## config.mk

```make
export PLATFORM = asap7
export DESIGN_NAME = scan_sel_gen
export DESIGN_NICKNAME = d
export VERILOG_FILES = /design/src/rtl/scan_sel_gen.sv
export SDC_FILE = /design/constraint.sdc
export NUM_CORES = 1
export LEC_CHECK = 0
export ABC_AREA = 1
export ABC_CLOCK_PERIOD_IN_PS = 400
export BUFFER_PORTS_ARGS = -buffer_cell BUFx4_ASAP7_75t_R
export CAP_MARGIN = 10
export CORE_MARGIN = 2
export CORE_UTILIZATION = 53
export CORNER = WC
export DETAILED_ROUTE_END_ITERATION = 16
export PLACE_DENSITY = 0.78
export SETUP_SLACK_MARGIN = 20.0
export SLEW_MARGIN = 20
export SYNTH_ARGS = -nofsm -noshare
export SYNTH_HDL_FRONTEND = slang
export SYNTH_SLANG_ARGS = --single-unit
```

## constraint.sdc

```tcl
# times in ps, capacitances in fF
create_clock -name clk -period 400 [get_ports clk]
set_clock_uncertainty 5 [all_clocks]
set_input_delay 40 -clock clk [delete_from_list [all_inputs] [get_ports clk]]
set_output_delay 40 -clock clk [all_outputs]
set_load 1 [all_outputs]
```

## src/rtl/scan_sel_gen.sv

```systemverilog
// scan_sel_gen: masked channel-scan sequencer producing the 3-to-8 decoder select
module scan_sel_gen #(
    parameter int DWELL_W = 8
) (
    input  logic               clk,
    input  logic               rst,
    input  logic               en,
    input  logic               start,
    input  logic               stop,
    input  logic               mode,
    input  logic [DWELL_W-1:0] dwell,
    input  logic [7:0]         skip_mask,
    output logic [2:0]         sel,
    output logic               sel_valid,
    output logic               busy,
    output logic               done
);
    typedef enum logic [1:0] {IDLE, SCAN, DONE} state_t;
    state_t state, state_n;
    logic [2:0] sel_n, first_idx, start_idx, nxt_idx;
    logic nxt_found, mode_q, mode_n;
    logic [DWELL_W-1:0] cnt, cnt_n, dwell_q, dwell_n;
    logic [7:0] mask_q, mask_n;
    // lowest unmasked channel for start/wrap, and lowest unmasked channel above sel
    always_comb begin
        first_idx = '0;
        start_idx = '0;
        nxt_idx = '0;
        nxt_found = 1'b0;
        for (int i = 7; i >= 0; i--) begin
            if (!mask_q[i]) first_idx = 3'(i);
            if (!skip_mask[i]) start_idx = 3'(i);
            if (!mask_q[i] && 3'(i) > sel) begin
                nxt_idx = 3'(i);
                nxt_found = 1'b1;
            end
        end
    end
    // next-state, channel advance and configuration capture
    always_comb begin
        state_n = state;
        sel_n = sel;
        cnt_n = cnt;
        mode_n = mode_q;
        dwell_n = dwell_q;
        mask_n = mask_q;
        case (state)
            IDLE: if (start && !stop && skip_mask != 8'hFF) begin
                state_n = SCAN;
                sel_n = start_idx;
                cnt_n = '0;
                mode_n = mode;
                dwell_n = dwell;
                mask_n = skip_mask;
            end
            SCAN: if (stop) state_n = IDLE;
                else if (en) begin
                    if (cnt == dwell_q) begin
                        cnt_n = '0;
                        if (nxt_found) sel_n = nxt_idx;
                        else if (mode_q) state_n = DONE;
                        else sel_n = first_idx;
                    end else cnt_n = cnt + 1'b1;
                end
            default: state_n = IDLE;
        endcase
    end
    // state and datapath registers
    always_ff @(posedge clk) begin
        if (rst) begin
            state <= IDLE;
            sel <= '0;
            cnt <= '0;
            mode_q <= 1'b0;
            dwell_q <= '0;
            mask_q <= '0;
        end else begin
            state <= state_n;
            sel <= sel_n;
            cnt <= cnt_n;
            mode_q <= mode_n;
            dwell_q <= dwell_n;
            mask_q <= mask_n;
        end
    end
    assign sel_valid = state == SCAN;
    assign busy = state != IDLE;
    assign done = state == DONE;
endmodule
```

## asap7_excerpts/config.mk

```make
# Excerpt of asap7/config.mk
# The design's config.mk overrides what is set with ?=.
export DONT_USE_CELLS          = *x1p*_ASAP7* *xp*_ASAP7*
export DONT_USE_CELLS          += SDF* ICG*
export PLACE_DENSITY ?= 0.60
export MIN_ROUTING_LAYER       ?= M2
export MIN_CLK_ROUTING_LAYER   ?= M4
export MAX_ROUTING_LAYER       ?= M7
```

## asap7_excerpts/tech.lef

```lef
# Excerpt of asap7/lef/asap7_tech_1x_201209.lef
LAYER M1
  TYPE ROUTING ;
  DIRECTION VERTICAL ;
  PITCH 0.036 ;
  WIDTH 0.018 ;
END M1
LAYER M2
  TYPE ROUTING ;
  DIRECTION HORIZONTAL ;
  WIDTH 0.018 ;
  PITCH 0.045 0.036 ;
END M2
LAYER M3
  TYPE ROUTING ;
  DIRECTION VERTICAL ;
  PITCH 0.036 ;
  WIDTH 0.018 ;
END M3
LAYER M4
  TYPE ROUTING ;
  DIRECTION HORIZONTAL ;
  PITCH 0.048 ;
  WIDTH 0.024 ;
END M4
LAYER M5
  TYPE ROUTING ;
  DIRECTION VERTICAL ;
  PITCH 0.048 ;
  WIDTH 0.024 ;
END M5
LAYER M6
  TYPE ROUTING ;
  DIRECTION HORIZONTAL ;
  PITCH 0.064 ;
  WIDTH 0.032 ;
END M6
LAYER M7
  TYPE ROUTING ;
  DIRECTION VERTICAL ;
  PITCH 0.064 ;
  WIDTH 0.032 ;
  TYPE ROUTING ;
  DIRECTION VERTICAL ;
END M7
# Excerpt of asap7/lef/asap7sc7p5t_28_R_1x_220121a.lef
SITE asap7sc7p5t
  CLASS CORE ;
  SIZE 0.054 BY 0.270 ;
END asap7sc7p5t
```

## asap7_excerpts/setRC.tcl

```tcl
# Excerpt of asap7/setRC.tcl
# Resistance in kohm and capacitance in fF, per um of wire. Final timing uses extracted values instead.
set_layer_rc -layer M2 -resistance 4.62311E-02 -capacitance 1.84542E-01
set_layer_rc -layer M3 -resistance 3.63251E-02 -capacitance 1.53955E-01
set_layer_rc -layer M4 -resistance 2.03083E-02 -capacitance 1.89434E-01
set_layer_rc -layer M5 -resistance 1.93005E-02 -capacitance 1.71593E-01
set_layer_rc -layer M6 -resistance 1.18619E-02 -capacitance 1.76146E-01
set_layer_rc -layer M7 -resistance 1.25311E-02 -capacitance 1.47030E-01
set_wire_rc -signal -resistance 3.23151E-02 -capacitance 1.73323E-01
set_wire_rc -clock -resistance 5.13971E-02 -capacitance 1.44549E-01
```

## asap7_excerpts/cells.lib

```liberty
/* Parts of the Liberty data used for synthesis and timing (excerpt, values as in the source).
   Cells: for some kinds of gate, the type with the most instances after synthesis (run 1). It also
   covers part of the worst setup path after layout (run 1). Some of that path's arcs have their
   delay table, with only the index points near the path's slews and loads. Of an arc's conditions,
   only those that set its delay on the path are kept. The other tables are samples, cut to their
   first index points. Units and nominal conditions, the same in each file, are given once.
   Everything else is left out. */
/* asap7/lib/NLDM/asap7sc7p5t_AO_RVT_SS_nldm_211120.lib.gz */
library (asap7sc7p5t_AO_RVT_SS_nldm_211120) {
  delay_model : table_lookup;
  capacitive_load_unit (1,ff);
  leakage_power_unit : "1pW";
  time_unit : "1ps";
  voltage_unit : "1V";
  nom_temperature : 100;
  nom_voltage : 0.63;
  operating_conditions (PVT_0P63V_100C) {
    process : 1;
    temperature : 100;
    voltage : 0.63;
  }
  lu_table_template (delay_template_7x7_x1) {
    variable_1 : input_net_transition;
    variable_2 : total_output_net_capacitance;
  }
  cell (AO21x2_ASAP7_75t_R) {
    area : 0.10206;
    pin (Y) {
      direction : output;
      function : "(A1 * A2) + (B)";
      max_capacitance : 92.16;
      timing () {
        related_pin : "B";
        timing_sense : positive_unate;
        timing_type : combinational;
        when : "(!A1 * A2)";
        cell_fall (delay_template_7x7_x1) {
          index_1 ("10, 20");
          index_2 ("5.76, 11.52");
          values ( \
            "53.7826, 68.9471", \
            "56.1538, 71.3187" \
          );
        }
      }
    }
    pin (A1) {
      direction : input;
      capacitance : 0.514953;
      rise_capacitance : 0.514953;
      fall_capacitance : 0.508024;
    }
    pin (A2) {
      direction : input;
      capacitance : 0.529686;
      rise_capacitance : 0.529686;
      fall_capacitance : 0.529582;
    }
    pin (B) {
      direction : input;
      capacitance : 0.530288;
      rise_capacitance : 0.526534;
      fall_capacitance : 0.530288;
    }
  }
}
/* asap7/lib/NLDM/asap7sc7p5t_INVBUF_RVT_SS_nldm_220122.lib.gz */
library (asap7sc7p5t_INVBUF_RVT_SS_nldm_211120) {
  lu_table_template (delay_template_7x7_x1) {
    variable_1 : input_net_transition;
    variable_2 : total_output_net_capacitance;
  }
  cell (BUFx6f_ASAP7_75t_R) {
    area : 0.1458;
    pin (Y) {
      direction : output;
      function : "A";
      max_capacitance : 184.32;
      timing () {
        related_pin : "A";
        timing_sense : positive_unate;
        timing_type : combinational;
        cell_fall (delay_template_7x7_x1) {
          index_1 ("40, 80");
          index_2 ("5.76, 11.52, 23.04");
          values ( \
            "39.0962, 44.7122, 54.6717", \
            "49.4843, 55.4354, 65.6246" \
          );
        }
      }
    }
    pin (A) {
      direction : input;
      capacitance : 1.11924;
      rise_capacitance : 1.11924;
      fall_capacitance : 1.11802;
    }
  }
}
/* asap7/lib/NLDM/asap7sc7p5t_OA_RVT_SS_nldm_211120.lib.gz */
library (asap7sc7p5t_OA_RVT_SS_nldm_211120) {
  lu_table_template (delay_template_7x7_x1) {
    variable_1 : input_net_transition;
    variable_2 : total_output_net_capacitance;
  }
  cell (OA211x2_ASAP7_75t_R) {
    area : 0.11664;
    pin (Y) {
      direction : output;
      function : "(A1 * B * C) + (A2 * B * C)";
      max_capacitance : 92.16;
      timing () {
        related_pin : "B";
        timing_sense : positive_unate;
        timing_type : combinational;
        when : "(A1 * !A2 * C)";
        cell_rise (delay_template_7x7_x1) {
          index_1 ("20, 40");
          index_2 ("1.44, 2.88");
          values ( \
            "42.9015, 49.4173", \
            "48.0849, 54.5806" \
          );
        }
      }
    }
    pin (A1) {
      direction : input;
      capacitance : 0.452518;
      rise_capacitance : 0.450054;
      fall_capacitance : 0.452518;
    }
    pin (A2) {
      direction : input;
      capacitance : 0.481403;
      rise_capacitance : 0.481403;
      fall_capacitance : 0.480953;
    }
    pin (B) {
      direction : input;
      capacitance : 0.364942;
      rise_capacitance : 0.364942;
      fall_capacitance : 0.359935;
    }
    pin (C) {
      direction : input;
      capacitance : 0.375156;
      rise_capacitance : 0.375156;
      fall_capacitance : 0.368269;
    }
  }
}
/* asap7/lib/NLDM/asap7sc7p5t_SEQ_RVT_SS_nldm_220123.lib */
library (asap7sc7p5t_SEQ_RVT_SS_nldm_220123) {
  lu_table_template (delay_template_7x7) {
    variable_1 : input_net_transition;
    variable_2 : total_output_net_capacitance;
  }
  power_lut_template (passive_power_template_7x1) {
    variable_1 : input_transition_time;
  }
  cell (DFFHQNx1_ASAP7_75t_R) {
    area : 0.2916;
    leakage_power () {
      value : 3148.24;
    }
    pin (QN) {
      direction : output;
      function : "IQN";
      max_capacitance : 46.08;
      timing () {
        related_pin : "CLK";
        timing_sense : non_unate;
        timing_type : rising_edge;
        cell_rise (delay_template_7x7) {
          index_1 ("40, 80, 160");
          index_2 ("0.72, 1.44, 2.88");
          values ( \
            "81.1795, 88.81, 101.323", \
            "91.51, 99.1698, 111.686", \
            "106.218, 113.873, 126.389" \
          );
        }
      }
    }
    pin (CLK) {
      direction : input;
      capacitance : 0.446638;
      rise_capacitance : 0.446567;
      fall_capacitance : 0.446638;
      internal_power () {
        when : "(!D * !QN)";
        fall_power (passive_power_template_7x1) {
          index_1 ("5, 10");
          values ( \
            "0.451302, 0.449199" \
          );
        }
      }
    }
    pin (D) {
      direction : input;
      capacitance : 0.524726;
      rise_capacitance : 0.524726;
      fall_capacitance : 0.518657;
    }
    ff (IQN,IQNN) {
      clocked_on : "CLK";
      next_state : "!D";
    }
  }
}
/* asap7/lib/NLDM/asap7sc7p5t_SIMPLE_RVT_SS_nldm_211120.lib.gz */
library (asap7sc7p5t_SIMPLE_RVT_SS_nldm_211120) {
  lu_table_template (delay_template_7x7_x1) {
    variable_1 : input_net_transition;
    variable_2 : total_output_net_capacitance;
  }
  power_lut_template (power_template_7x7_x1) {
    variable_1 : input_transition_time;
    variable_2 : total_output_net_capacitance;
  }
  cell (NAND2x1_ASAP7_75t_R) {
    area : 0.08748;
    leakage_power () {
      value : 1019.9;
    }
    pin (Y) {
      direction : output;
      function : "(!A) + (!B)";
      max_capacitance : 46.08;
      timing () {
        related_pin : "B";
        timing_sense : negative_unate;
        timing_type : combinational;
        cell_rise (delay_template_7x7_x1) {
          index_1 ("20, 40");
          index_2 ("0.72, 1.44");
          values ( \
            "17.548, 22.3197", \
            "23.1055, 29.3877" \
          );
        }
      }
      internal_power () {
        related_pin : "B";
        rise_power (power_template_7x7_x1) {
          index_1 ("5, 10");
          index_2 ("0.72, 1.44");
          values ( \
            "0.154834, 0.159677", \
            "0.148475, 0.154539" \
          );
        }
      }
    }
    pin (A) {
      direction : input;
      capacitance : 0.924899;
      rise_capacitance : 0.924899;
      fall_capacitance : 0.89242;
    }
    pin (B) {
      direction : input;
      capacitance : 0.924444;
      rise_capacitance : 0.924352;
      fall_capacitance : 0.924444;
    }
  }
  cell (NOR2x1_ASAP7_75t_R) {
    area : 0.08748;
    leakage_power () {
      value : 1352.53;
    }
    pin (Y) {
      direction : output;
      function : "(!A * !B)";
      max_capacitance : 46.08;
    }
    pin (A) {
      direction : input;
      capacitance : 0.940205;
      rise_capacitance : 0.913092;
      fall_capacitance : 0.940205;
    }
    pin (B) {
      direction : input;
      capacitance : 0.955654;
      rise_capacitance : 0.955654;
      fall_capacitance : 0.953931;
    }
  }
  cell (OR3x1_ASAP7_75t_R) {
    area : 0.08748;
    pin (Y) {
      direction : output;
      function : "(A) + (B) + (C)";
      max_capacitance : 46.08;
      timing () {
        related_pin : "A";
        timing_sense : positive_unate;
        timing_type : combinational;
        cell_fall (delay_template_7x7_x1) {
          index_1 ("10, 20, 40");
          index_2 ("1.44, 2.88, 5.76");
          values ( \
            "46.5391, 55.5728, 71.062", \
            "48.7517, 57.772, 73.2835", \
            "54.2611, 63.2867, 78.7947" \
          );
        }
      }
    }
    pin (A) {
      direction : input;
      capacitance : 0.549179;
      rise_capacitance : 0.549179;
      fall_capacitance : 0.548439;
    }
    pin (B) {
      direction : input;
      capacitance : 0.510903;
      rise_capacitance : 0.504309;
      fall_capacitance : 0.510903;
    }
    pin (C) {
      direction : input;
      capacitance : 0.511424;
      rise_capacitance : 0.50249;
      fall_capacitance : 0.511424;
    }
  }
}
```

Yosys cells after proc, flatten, opt, wreduce, memory -nomap -nowiden

Index checks and enable logic that the tools add are counted.

Add/subtract/negate cells: 1
Magnitude comparators: 7
Equality and inequality tests: 13
Mux-type cells: 49
Reductions and logical operators: 24

Operators by type and width:

| cell                                                                            | number |
|---|---|
| 3-bit two-way mux                                                               | 29 |
| 8-bit two-way mux                                                               | 4 |
| 8-bit case mux with 2 select lines                                              | 1 |
| 3-bit greater-than comparator (first input constant)                            | 4 |
| 2-bit two-way mux                                                               | 6 |
| 1-bit logical AND                                                               | 9 |
| 3-bit inequality test (second input constant)                                   | 3 |
| 8-bit by 1-bit adder with 8-bit output (second input constant)                  | 1 |
| 8-bit equality test                                                             | 1 |
| 1-bit zero test                                                                 | 8 |
| 8-bit inequality test (second input constant)                                   | 1 |
| 1-bit two-way mux                                                               | 7 |
| 2-bit by 3-bit greater-than comparator with 1-bit output (first input constant) | 2 |
| 2-bit inequality test (second input constant)                                   | 3 |
| 3-bit by 2-bit inequality test with 1-bit output (second input constant)        | 2 |
| 3-bit case mux with 2 select lines                                              | 1 |
| 6-bit AND reduction                                                             | 1 |
| 5-bit AND reduction                                                             | 1 |
| 2-bit case mux with 2 select lines                                              | 1 |
| 4-bit AND reduction                                                             | 1 |
| 2-bit nonzero test                                                              | 2 |
| 1-bit by 3-bit greater-than comparator with 1-bit output (first input constant) | 1 |
| 2-bit by 1-bit equality test with 1-bit output (second input constant)          | 1 |
| 2-bit equality test (second input constant)                                     | 1 |
| 3 further kinds                                                                 | 3 |

Bits in registers: 30
Bits of input ports: 22
Output and inout bits: 6
Logic and storage cells: 100

Logic depth before layout (Yosys ltp)

Gate-level depths: netlist (run 1).

Depth in word-level cells: 14
Gate-level depth with buffers: 9
Gate-level depth less buffers: 9

Worst setup path after synthesis (run 1)

Ideal clock, no wire load.

Kind: flip-flop to flip-flop
Start: register state[1]
End: register mask_q[7]
Library setup time: 27.6 ps
Arrival time: 399.2 ps
Required time: 367.4 ps
Path slack: -31.7 ps
Cell stages (with the launch flop): 9
Path buffers: 3
Period minus slack after synthesis: 431.7 ps
Path through: DFFHQNx1 -> NAND2x2 -> OR3x1 -> AO21x1 -> BUFx2 -> BUFx2 -> NAND2x1 -> OA211x2 -> BUFx2

Cells in the longest elaborated chain, start to end: 2

RTL lines:

| item                          | RTL line | text |
|---|---|---|
| from (decl)                   | 19       | `state_t state, state_n;` |
| from (signal assigned)        | 78       | `state <= state_n;` |
| 2-bit zero test               | 47       | `case (state)` |
| 2-bit AND reduction (no line) | --       |  |
| to (signal assigned)          | 83       | `mask_q <= mask_n;` |
| to (decl)                     | 23       | `logic [7:0] mask_q, mask_n;` |

Every way passes these cells.
A chain may end at the register's enable or synchronous reset.

Worst setup path in the final report (run 1)

Start: register state[0]
End: register mask_q[6]

Same word-level chain as after synthesis.

Cells and area after synthesis (run 1), for the excerpt's cell types

Instances and area:

| cell                          | number | area (µm²) |
|---|---|---|
| NAND2x1                       | 33     | 2.887 |
| DFFHQNx1                      | 30     | 8.748 |
| NOR2x1                        | 28     | 2.449 |
| OA211x2                       | 18     | 2.100 |
| OR3x1                         | 2      | 0.175 |
| types not in the excerpt (21) | 129    | 12.728 |
| all cells                     | 240    | 29.087 |

Cell delays on the worst setup path of the routed design (run 1)

With extracted wires. A load is pins plus wire; the timer also models wire resistance, so a delay can differ from the table's value at that load.

Kind: flip-flop to flip-flop
Clock arrival at the launching flip-flop: 74.8 ps

Arcs:

| cell     | pins      | edges        | wire delay to the input (ps) | input slew (ps) | output load (fF) | cell delay (ps) |
|---|---|---|---|---|---|---|
| DFFHQNx1 | CLK -> QN | rise -> rise | 0.0                          | 46.2            | 1.74             | 93.0 |
| BUFx3    | A -> Y    | rise -> rise | 0.1                          | 43.3            | 2.01             | 36.1 |
| NAND2x2  | B -> Y    | rise -> fall | 0.2                          | 17.1            | 1.24             | 12.5 |
| OR3x1    | A -> Y    | fall -> fall | 0.1                          | 20.2            | 1.89             | 51.6 |
| BUFx2    | A -> Y    | fall -> fall | 0.1                          | 31.1            | 0.71             | 34.5 |
| AO21x2   | B -> Y    | fall -> fall | 0.1                          | 11.5            | 6.53             | 55.7 |
| BUFx6f   | A -> Y    | fall -> fall | 1.1                          | 44.5            | 9.36             | 43.4 |
| NAND2x1  | B -> Y    | fall -> rise | 1.0                          | 24.9            | 0.65             | 18.4 |
| OA211x2  | B -> Y    | rise -> rise | 0.1                          | 31.0            | 0.62             | 42.0 |

Arrival time: 464.6 ps
Required time: 450.5 ps
Path slack: -14.1 ps

==> flow_metrics.py, run 1 <==
metrics = {
    "timing": {
        "maxSlewHeadroom": 0.616,
        "tightest_slew_ps": 123,
        "finalCriticalPeriod_ps": 414,
        "finalHoldViolCount": 0,
        "setup-violations-final": 27,
        "rsz0062_at_grt": "yes",
        "worst_slack_ps": -14.1,
        "slew_viol_final": 0,
        "fmax_mhz": 2410,
        "finalCritPeriodShare": 1.04,
    },
    "routing": {
        "drt_iter0_drc": 42,
        "first_pass_iters": 3,
        "drc": 0,
        "wire_per_inst_um": 1.54,
        "via_count": 2134,
        "viasPerCell": 5.94,
        "totalWireLength_um": 552,
        "final_antenna_net_count": 0,
    },
    "clocking": {
        "clock_latency_ps": 75,
        "clkTransAtPathRegs_ps": 46,
        "numCtsBuffers": 5,
        "htree_num_levels": 2,
        "cts_tree": "done",
        "clk_path_buf_depth": 2,
        "cts_sinks": 30,
        "cts-root-buf": "BUFx2",
    },
    "synthesis": {
        "syn_nets": 262,
        "synth_top_area_frac": 0.301,
        "syn_avg_cell_area_um2": 0.121,
        "synth.area.top_cells": "DFFHQNx1 30%, NAND2x1 9.9%, NOR2x1 8.4%, OA211x2 7.2%, XOR2x2 6.1%",
        "synth.most_common_cell": "NAND2x1",
        "synth_common_cells": "33 x NAND2x1, 30 x DFFHQNx1, 28 x NOR2x1",
        "synth_cell_types": 26,
        "async_flop_share": 0,
        "synth_seq_cells": 30,
        "synth_ff_type": "DFFHQNx1",
        "synth_area_um2": 29.1,
        "synth.largest_area_cell": "DFFHQNx1",
        "yosysSeqAreaShare": 0.301,
        "yosys_warnings": 1,
        "synthCells": 240,
    },
    "placement": {
        "place_hpwl_um": 427,
        "gp_congestion": 0.554,
        "place_inst": 333,
        "port_buffers": 27,
    },
    "pwr": {
        "power_density_nw_per_um2": 4480,
        "p_leak_nw": 493,
        "ir_worst_vdd_v": 0.00126,
        "power_mw": 0.171,
    },
    "floorplanning": {
        "die_w_um": 11.4,
        "initial_core_util": 0.564,
        "ios": 28,
        "die_area_um2": 130,
        "fp.coreArea_um2": 51.6,
        "rows": 26,
        "die_height_um": 11.4,
    },
    "worst_setup_path": {
        "r2r_setup_slack_ps": -14,
        "timing.rr.start": "state[0]",
        "cp-endpoint": "mask_q[6]",
        "crit_type": "reg -> reg",
        "r2r_end": "mask_q[6]",
        "critPathLaunchType": "flop",
        "critPathArrivalTime_ps": 465,
        "path_max_fanout": 7,
        "required_ps": 451,
        "crit_start": "state[0]",
        "ff2ff_path_depth": 8,
        "endpoint_kind": "flop",
    },
    "global_route": {
        "track_usage": 0.0509,
        "grt_pass1_wl_um": 895,
        "grt_pass1_vias": 1976,
        "grt_overflow": 0,
        "grt_max_degree": 15,
    },
    "hold_path": {
        "hp-class": "in -> reg",
        "holdCritStartpoint": "en",
    },
    "run_status": {
        "violations": "setup timing",
        "status": "finished, violations left",
    },
    "final_layout": {
        "antenna_cells": 0,
        "fin_util": 0.740,
        "final_nets": 328,
        "drive_gt1_frac": 0.511,
        "area_growth_pct": 31.1,
        "finalNonFillerCells": 359,
    },
    "flow_run": {
        "maxCapViolCount": 0,
    },
}
[layout make-up]
cell class | instances | area [um^2]
clock inverters | 1 | 0.0729
well taps | 52 | 1.52
clock buffers | 7 | 0.510
fillers | 268 | 13.4
repair buffers | 84 | 7.76
inverters | 27 | 1.27
multi-input cells | 158 | 18.3
flip-flops and latches | 30 | 8.75
[metrics by stage]
stage	worst slack [ps]	cell area, um^2	hold slack [ps]	setup TNS, ps
floorplan	-21.0	30.4	26.3	-172
global placement	5.41	35.5	66.8	0
detailed placement	-3.62	35.5	67.8	-4.47
CTS	-11.9	36.7	3.39	-89.1
global route	-29.3	38.1	5.90	-515
finish	-14.1	38.1	9.81	-169
[worst max-delay path, stage by stage (launching register included)]
cell and delay (ps):
DFFHQNx1 93, BUFx3 36, NAND2x2 12, OR3x1 52, BUFx2 34, AO21x2 56
BUFx6f 43, NAND2x1 18, OA211x2 42
[cells by family after synthesis]
family / after synthesis / share of synthesized area
AO/OA/AOI/OAI: 60 / 0.241
XOR/XNOR: 11 / 0.0607
buffers and inverters: 52 / 0.105
flip-flops: 30 / 0.301
AND/OR/NAND/NOR: 87 / 0.293
[state kept, by name (all words and copies together) (netlist names)]
register  count
dwell_q       8
state         2
cnt           8
mode_q        1
sel           3
mask_q        8
[worst min path at each step]
stage / endpoint / slack (ps) / cells after the start
3_5_place_dp: sel[1] / 68 / 2
4_1_cts: state[0] / 3 / 4
3_3_place_gp: state[0] / 67 / 2
5_1_grt: state[0] / 6 / 4
6_report: state[0] / 10 / 4
2_1_floorplan: sel[0] / 26 / 1
[cell usage in the layout, fill, tap and decap left out, types with 11 or more instances in the layout]
cell / netlist / layout
XOR2x2: 11 / 11
DFFHQNx1: 30 / 30
NAND2x1: 33 / 22
BUFx2: 24 / 50
NOR2x1: 28 / 25
OA211x2: 18 / 18
OAI21x1: 15 / 15
INVx1: 25 / 24
BUFx4: 0 / 27
AOI21x1: 15 / 15
NAND2x2: 3 / 14
[metal layers]
layer / wire length [um] / track usage / share of wire
M5: 10 / 0.0104 / 0.018
M2: 240 / 0.123 / 0.43
M3: 252 / 0.0921 / 0.46
M4: 49 / 0.0215 / 0.089
M7: 0 / 0 / 0
M6: 0 / 0 / 0
[what timing repair did]
item,in CTS,in global routing
gates resized for setup,5,13
cloned,0,2
endpoints found under the setup margin,12,31
hold buffers,1,1
setup buffers,6,8
endpoints found under the hold margin,3,1
pin swaps,16,5
[report_power, final]
group	internal (mW)	switching, mW	leakage (nW)
logic	0.0280	0.0259	405
registers	0.0743	0.00303	79.9
clock network	0.0146	0.0244	7.66
total	0.117	0.0533	493
No activity file was read; power rests on OpenSTA's default activity.
==> run 2: changes to the inputs <==
--- a/config.mk
+++ b/config.mk
@@ -5,15 +5,15 @@
 export SDC_FILE = /design/constraint.sdc
 export NUM_CORES = 1
 export LEC_CHECK = 0
-export ABC_AREA = 1
+export ABC_AREA = 0
 export ABC_CLOCK_PERIOD_IN_PS = 400
 export BUFFER_PORTS_ARGS = -buffer_cell BUFx4_ASAP7_75t_R
 export CAP_MARGIN = 10
 export CORE_MARGIN = 2
-export CORE_UTILIZATION = 53
+export CORE_UTILIZATION = 52
 export CORNER = WC
 export DETAILED_ROUTE_END_ITERATION = 16
-export PLACE_DENSITY = 0.78
+export PLACE_DENSITY = 0.77
 export SETUP_SLACK_MARGIN = 20.0
 export SLEW_MARGIN = 20
 export SYNTH_ARGS = -nofsm -noshare
==> run 2 against run 1 <==
Compared with the run above:
- the run still ends with setup timing unresolved
- fmax decreased by 12%
- total power is 12% higher
- sequential power is essentially flat
- via count up 5.1%
- global-route usage up 0.76 points
- non-clock buffer count increased by 4
- clock-buffer cell count is 1 higher
- critical endpoint is now sel[0]
==> flow_metrics.py, run 2 <==
metrics = {
    "final_layout": {
        "largest_registers": "cnt (8), dwell_q (8), mask_q (8)",
        "final_nets": 306,
        "final_common_cell": "BUFx2",
        "finalNonFillerCells": 335,
        "most-common-layout-cells": "53 x BUFx2, 30 x DFFHQNx1, 26 x OA211x2, 26 x BUFx4, 21 x INVx1",
        "area_growth_pct": 30.6,
        "n_fill_cell": 218,
        "antenna_cells": 0,
        "drive_gt1_frac": 0.544,
    },
    "hold_path": {
        "hp-class": "in -> reg",
    },
    "floorplanning": {
        "die_area_um2": 124,
        "rows": 25,
        "fp.coreArea_um2": 47.7,
        "initial_core_util": 0.558,
        "die_height_um": 11.2,
        "die_w_um": 11.2,
        "ios": 28,
    },
    "global_route": {
        "grt_overflow": 0,
        "track_usage": 0.0585,
        "grt_pass1_vias": 1976,
        "grt_pass1_wl_um": 945,
        "grt_max_degree": 22,
    },
    "timing": {
        "setup-violations-final": 8,
        "maxSlewHeadroom": 0.401,
        "finalHoldViolCount": 0,
        "tightest_slew_ps": 192,
        "finalCritPeriodShare": 1.18,
        "worst_slack_ps": -72.3,
        "tns_ps": -287,
        "slew_viol_final": 0,
        "worst_hold_slack_ps": 7.01,
        "rsz0062_at_grt": "yes",
        "fmax_mhz": 2120,
        "finalCriticalPeriod_ps": 472,
    },
    "routing": {
        "totalWireLength_um": 592,
        "first_pass_iters": 2,
        "viasPerCell": 6.69,
        "final_antenna_net_count": 0,
        "drt_iter0_drc": 49,
        "drc": 0,
        "wire_per_inst_um": 1.77,
        "m2_length_um": 231,
        "wl_m4_um": 85,
        "via_count": 2242,
        "highest_layer": "M5",
        "wl_m3_um": 258,
    },
    "clocking": {
        "numCtsBuffers": 5,
        "cts-root-buf": "BUFx2",
        "clk_path_buf_depth": 2,
        "cts_sinks": 30,
        "htree_num_levels": 2,
        "clkTransAtPathRegs_ps": 53,
        "cts_tree": "done",
        "clock_latency_ps": 81,
    },
    "synthesis": {
        "synth_top_area_frac": 0.328,
        "async_flop_share": 0,
        "yosysSeqAreaShare": 0.328,
        "synth_cell_types": 26,
        "synth.area.top_cells": "DFFHQNx1 33%, OA211x2 11%, BUFx2 7.1%, NAND2x1 6.2%, XNOR2x2 6.0%",
        "synth.largest_area_cell": "DFFHQNx1",
        "synth_common_cells": "30 x DFFHQNx1, 26 x BUFx2, 26 x OA211x2",
        "synthCells": 218,
        "yosys_warnings": 1,
        "synth.most_common_cell": "DFFHQNx1",
        "syn_nets": 240,
        "synth_area_um2": 26.6,
        "synth_seq_cells": 30,
        "syn_avg_cell_area_um2": 0.122,
        "synth_ff_type": "DFFHQNx1",
    },
    "worst_setup_path": {
        "r2r_end": "sel[0]",
        "cp_top_family": "compound AO/OA/AOI/OAI gates",
        "crit_top_cell": "OA211x2",
        "critPathArrivalTime_ps": 551,
        "required_ps": 479,
        "crit_buf_inv": 1,
        "crit_start": "sel[2]",
        "crit_chain": "BUFx3 -> AND4x2 -> OR5x1 -> OR4x1 -> OA211x2 -> OA211x2 -> OA21x2",
        "cp-endpoint": "sel[0]",
        "timing.rr.start": "sel[2]",
        "critPathMaxStageDelay_ps": 100,
        "critPathSlowestCell": "DFFHQNx1",
        "critPathLaunchType": "flop",
        "endpoint_kind": "flop",
        "ff2ff_path_depth": 7,
        "path_max_fanout": 5,
        "path_depth": 7,
        "r2r_setup_slack_ps": -72,
        "crit_type": "reg -> reg",
    },
    "pwr": {
        "power_density_nw_per_um2": 5480,
        "ir_worst_vdd_v": 0.00166,
        "p_leak_nw": 466,
    },
    "run_status": {
        "violations": "setup timing",
        "status": "finished, violations left",
    },
    "placement": {
        "gp_congestion": 0.528,
        "port_buffers": 27,
        "place_inst": 305,
        "place_hpwl_um": 422,
    },
    "flow_run": {
        "maxCapViolCount": 0,
    },
}
run 2: changes by cell type in the layout (fill, tap and decap cells not counted), moves of 9 or more:
cell | previous run | this run
XNOR2x2 | 0 | 10
AO21x1 | 2 | 14
NAND2x2 | 14 | 2
NOR2x1 | 25 | 8
AOI21x1 | 15 | 3
XOR2x2 | 11 | 2
OAI21x1 | 15 | 3
run 2: worst register-to-register path, delay by kind of cell (launching register included):
family	cells	stage delay, ps
AO/OA/AOI/OAI	3	170
AND/OR/NAND/NOR	3	164
flip-flops	1	100
buffers and inverters	1	39
run 2: through the flow:
stage / area, um^2 / setup slack (ps) / power, mW / util
floorplan: 26.8 / -90.8 / 0.110 / -
global placement: 31.7 / -63.2 / 0.121 / 0.663
detailed placement: 31.7 / -70.4 / 0.121 / 0.663
CTS: 34.0 / -67.2 / 0.189 / 0.711
global route: 34.8 / -80.2 / 0.195 / 0.729
finish: 34.8 / -72.3 / 0.191 / 0.729
run 2: cell type report:
class / instances / area (um^2) / area share
clock buffer: 8 / 1.12 / 0.0323
inverter: 22 / 0.991 / 0.0285
multi-input combinational: 137 / 14.8 / 0.426
sequential: 30 / 8.75 / 0.251
tap: 50 / 1.46 / 0.0419
timing repair buffer: 88 / 7.64 / 0.220
run 2: worst min path at each step:
stage,from,endpoint,slack [ps],cells after the start
2_1_floorplan,rst,state[0],26,1
3_3_place_gp,rst,state[0],66,2
3_5_place_dp,rst,state[0],66,2
5_1_grt,dwell[2],dwell_q[2],1,2
6_report,dwell[2],dwell_q[2],7,2
4_1_cts,dwell[2],dwell_q[2],8,2
run 2: power by group:
| part | switching [mW] | internal, mW | total (mW) |
|---|---|---|---|
| sequential | 0.00302 | 0.0743 | 0.0774 |
| clock | 0.0265 | 0.0412 | 0.0678 |
| combinational | 0.0183 | 0.0268 | 0.0455 |
| total | 0.0479 | 0.142 | 0.191 |
run 2: cells by family after synthesis:
logic type / synth area share
and+or+nand+nor: 0.228
DFF: 0.328
AOI/OAI and AO/OA: 0.250
buffers and inverters: 0.122
xor gates and xnor gates: 0.0722
run 2: what timing repair did:
action,4_1_cts,5_1_grt
hold endpoints to repair,2,0
cloned,2,0
hold buffers,3,0
endpoints found under the setup margin,27,28
gates resized for setup,11,5
setup buffers,7,10
pin swaps,14,2
run 2: routing by layer:
layer / GRT usage / vias to the layer above
M7: 0 / -
M6: 0 / 0
M5: 0.0147 / 0
M4: 0.0279 / 26
M3: 0.102 / 166
M2: 0.141 / 1168
M1: - / 882
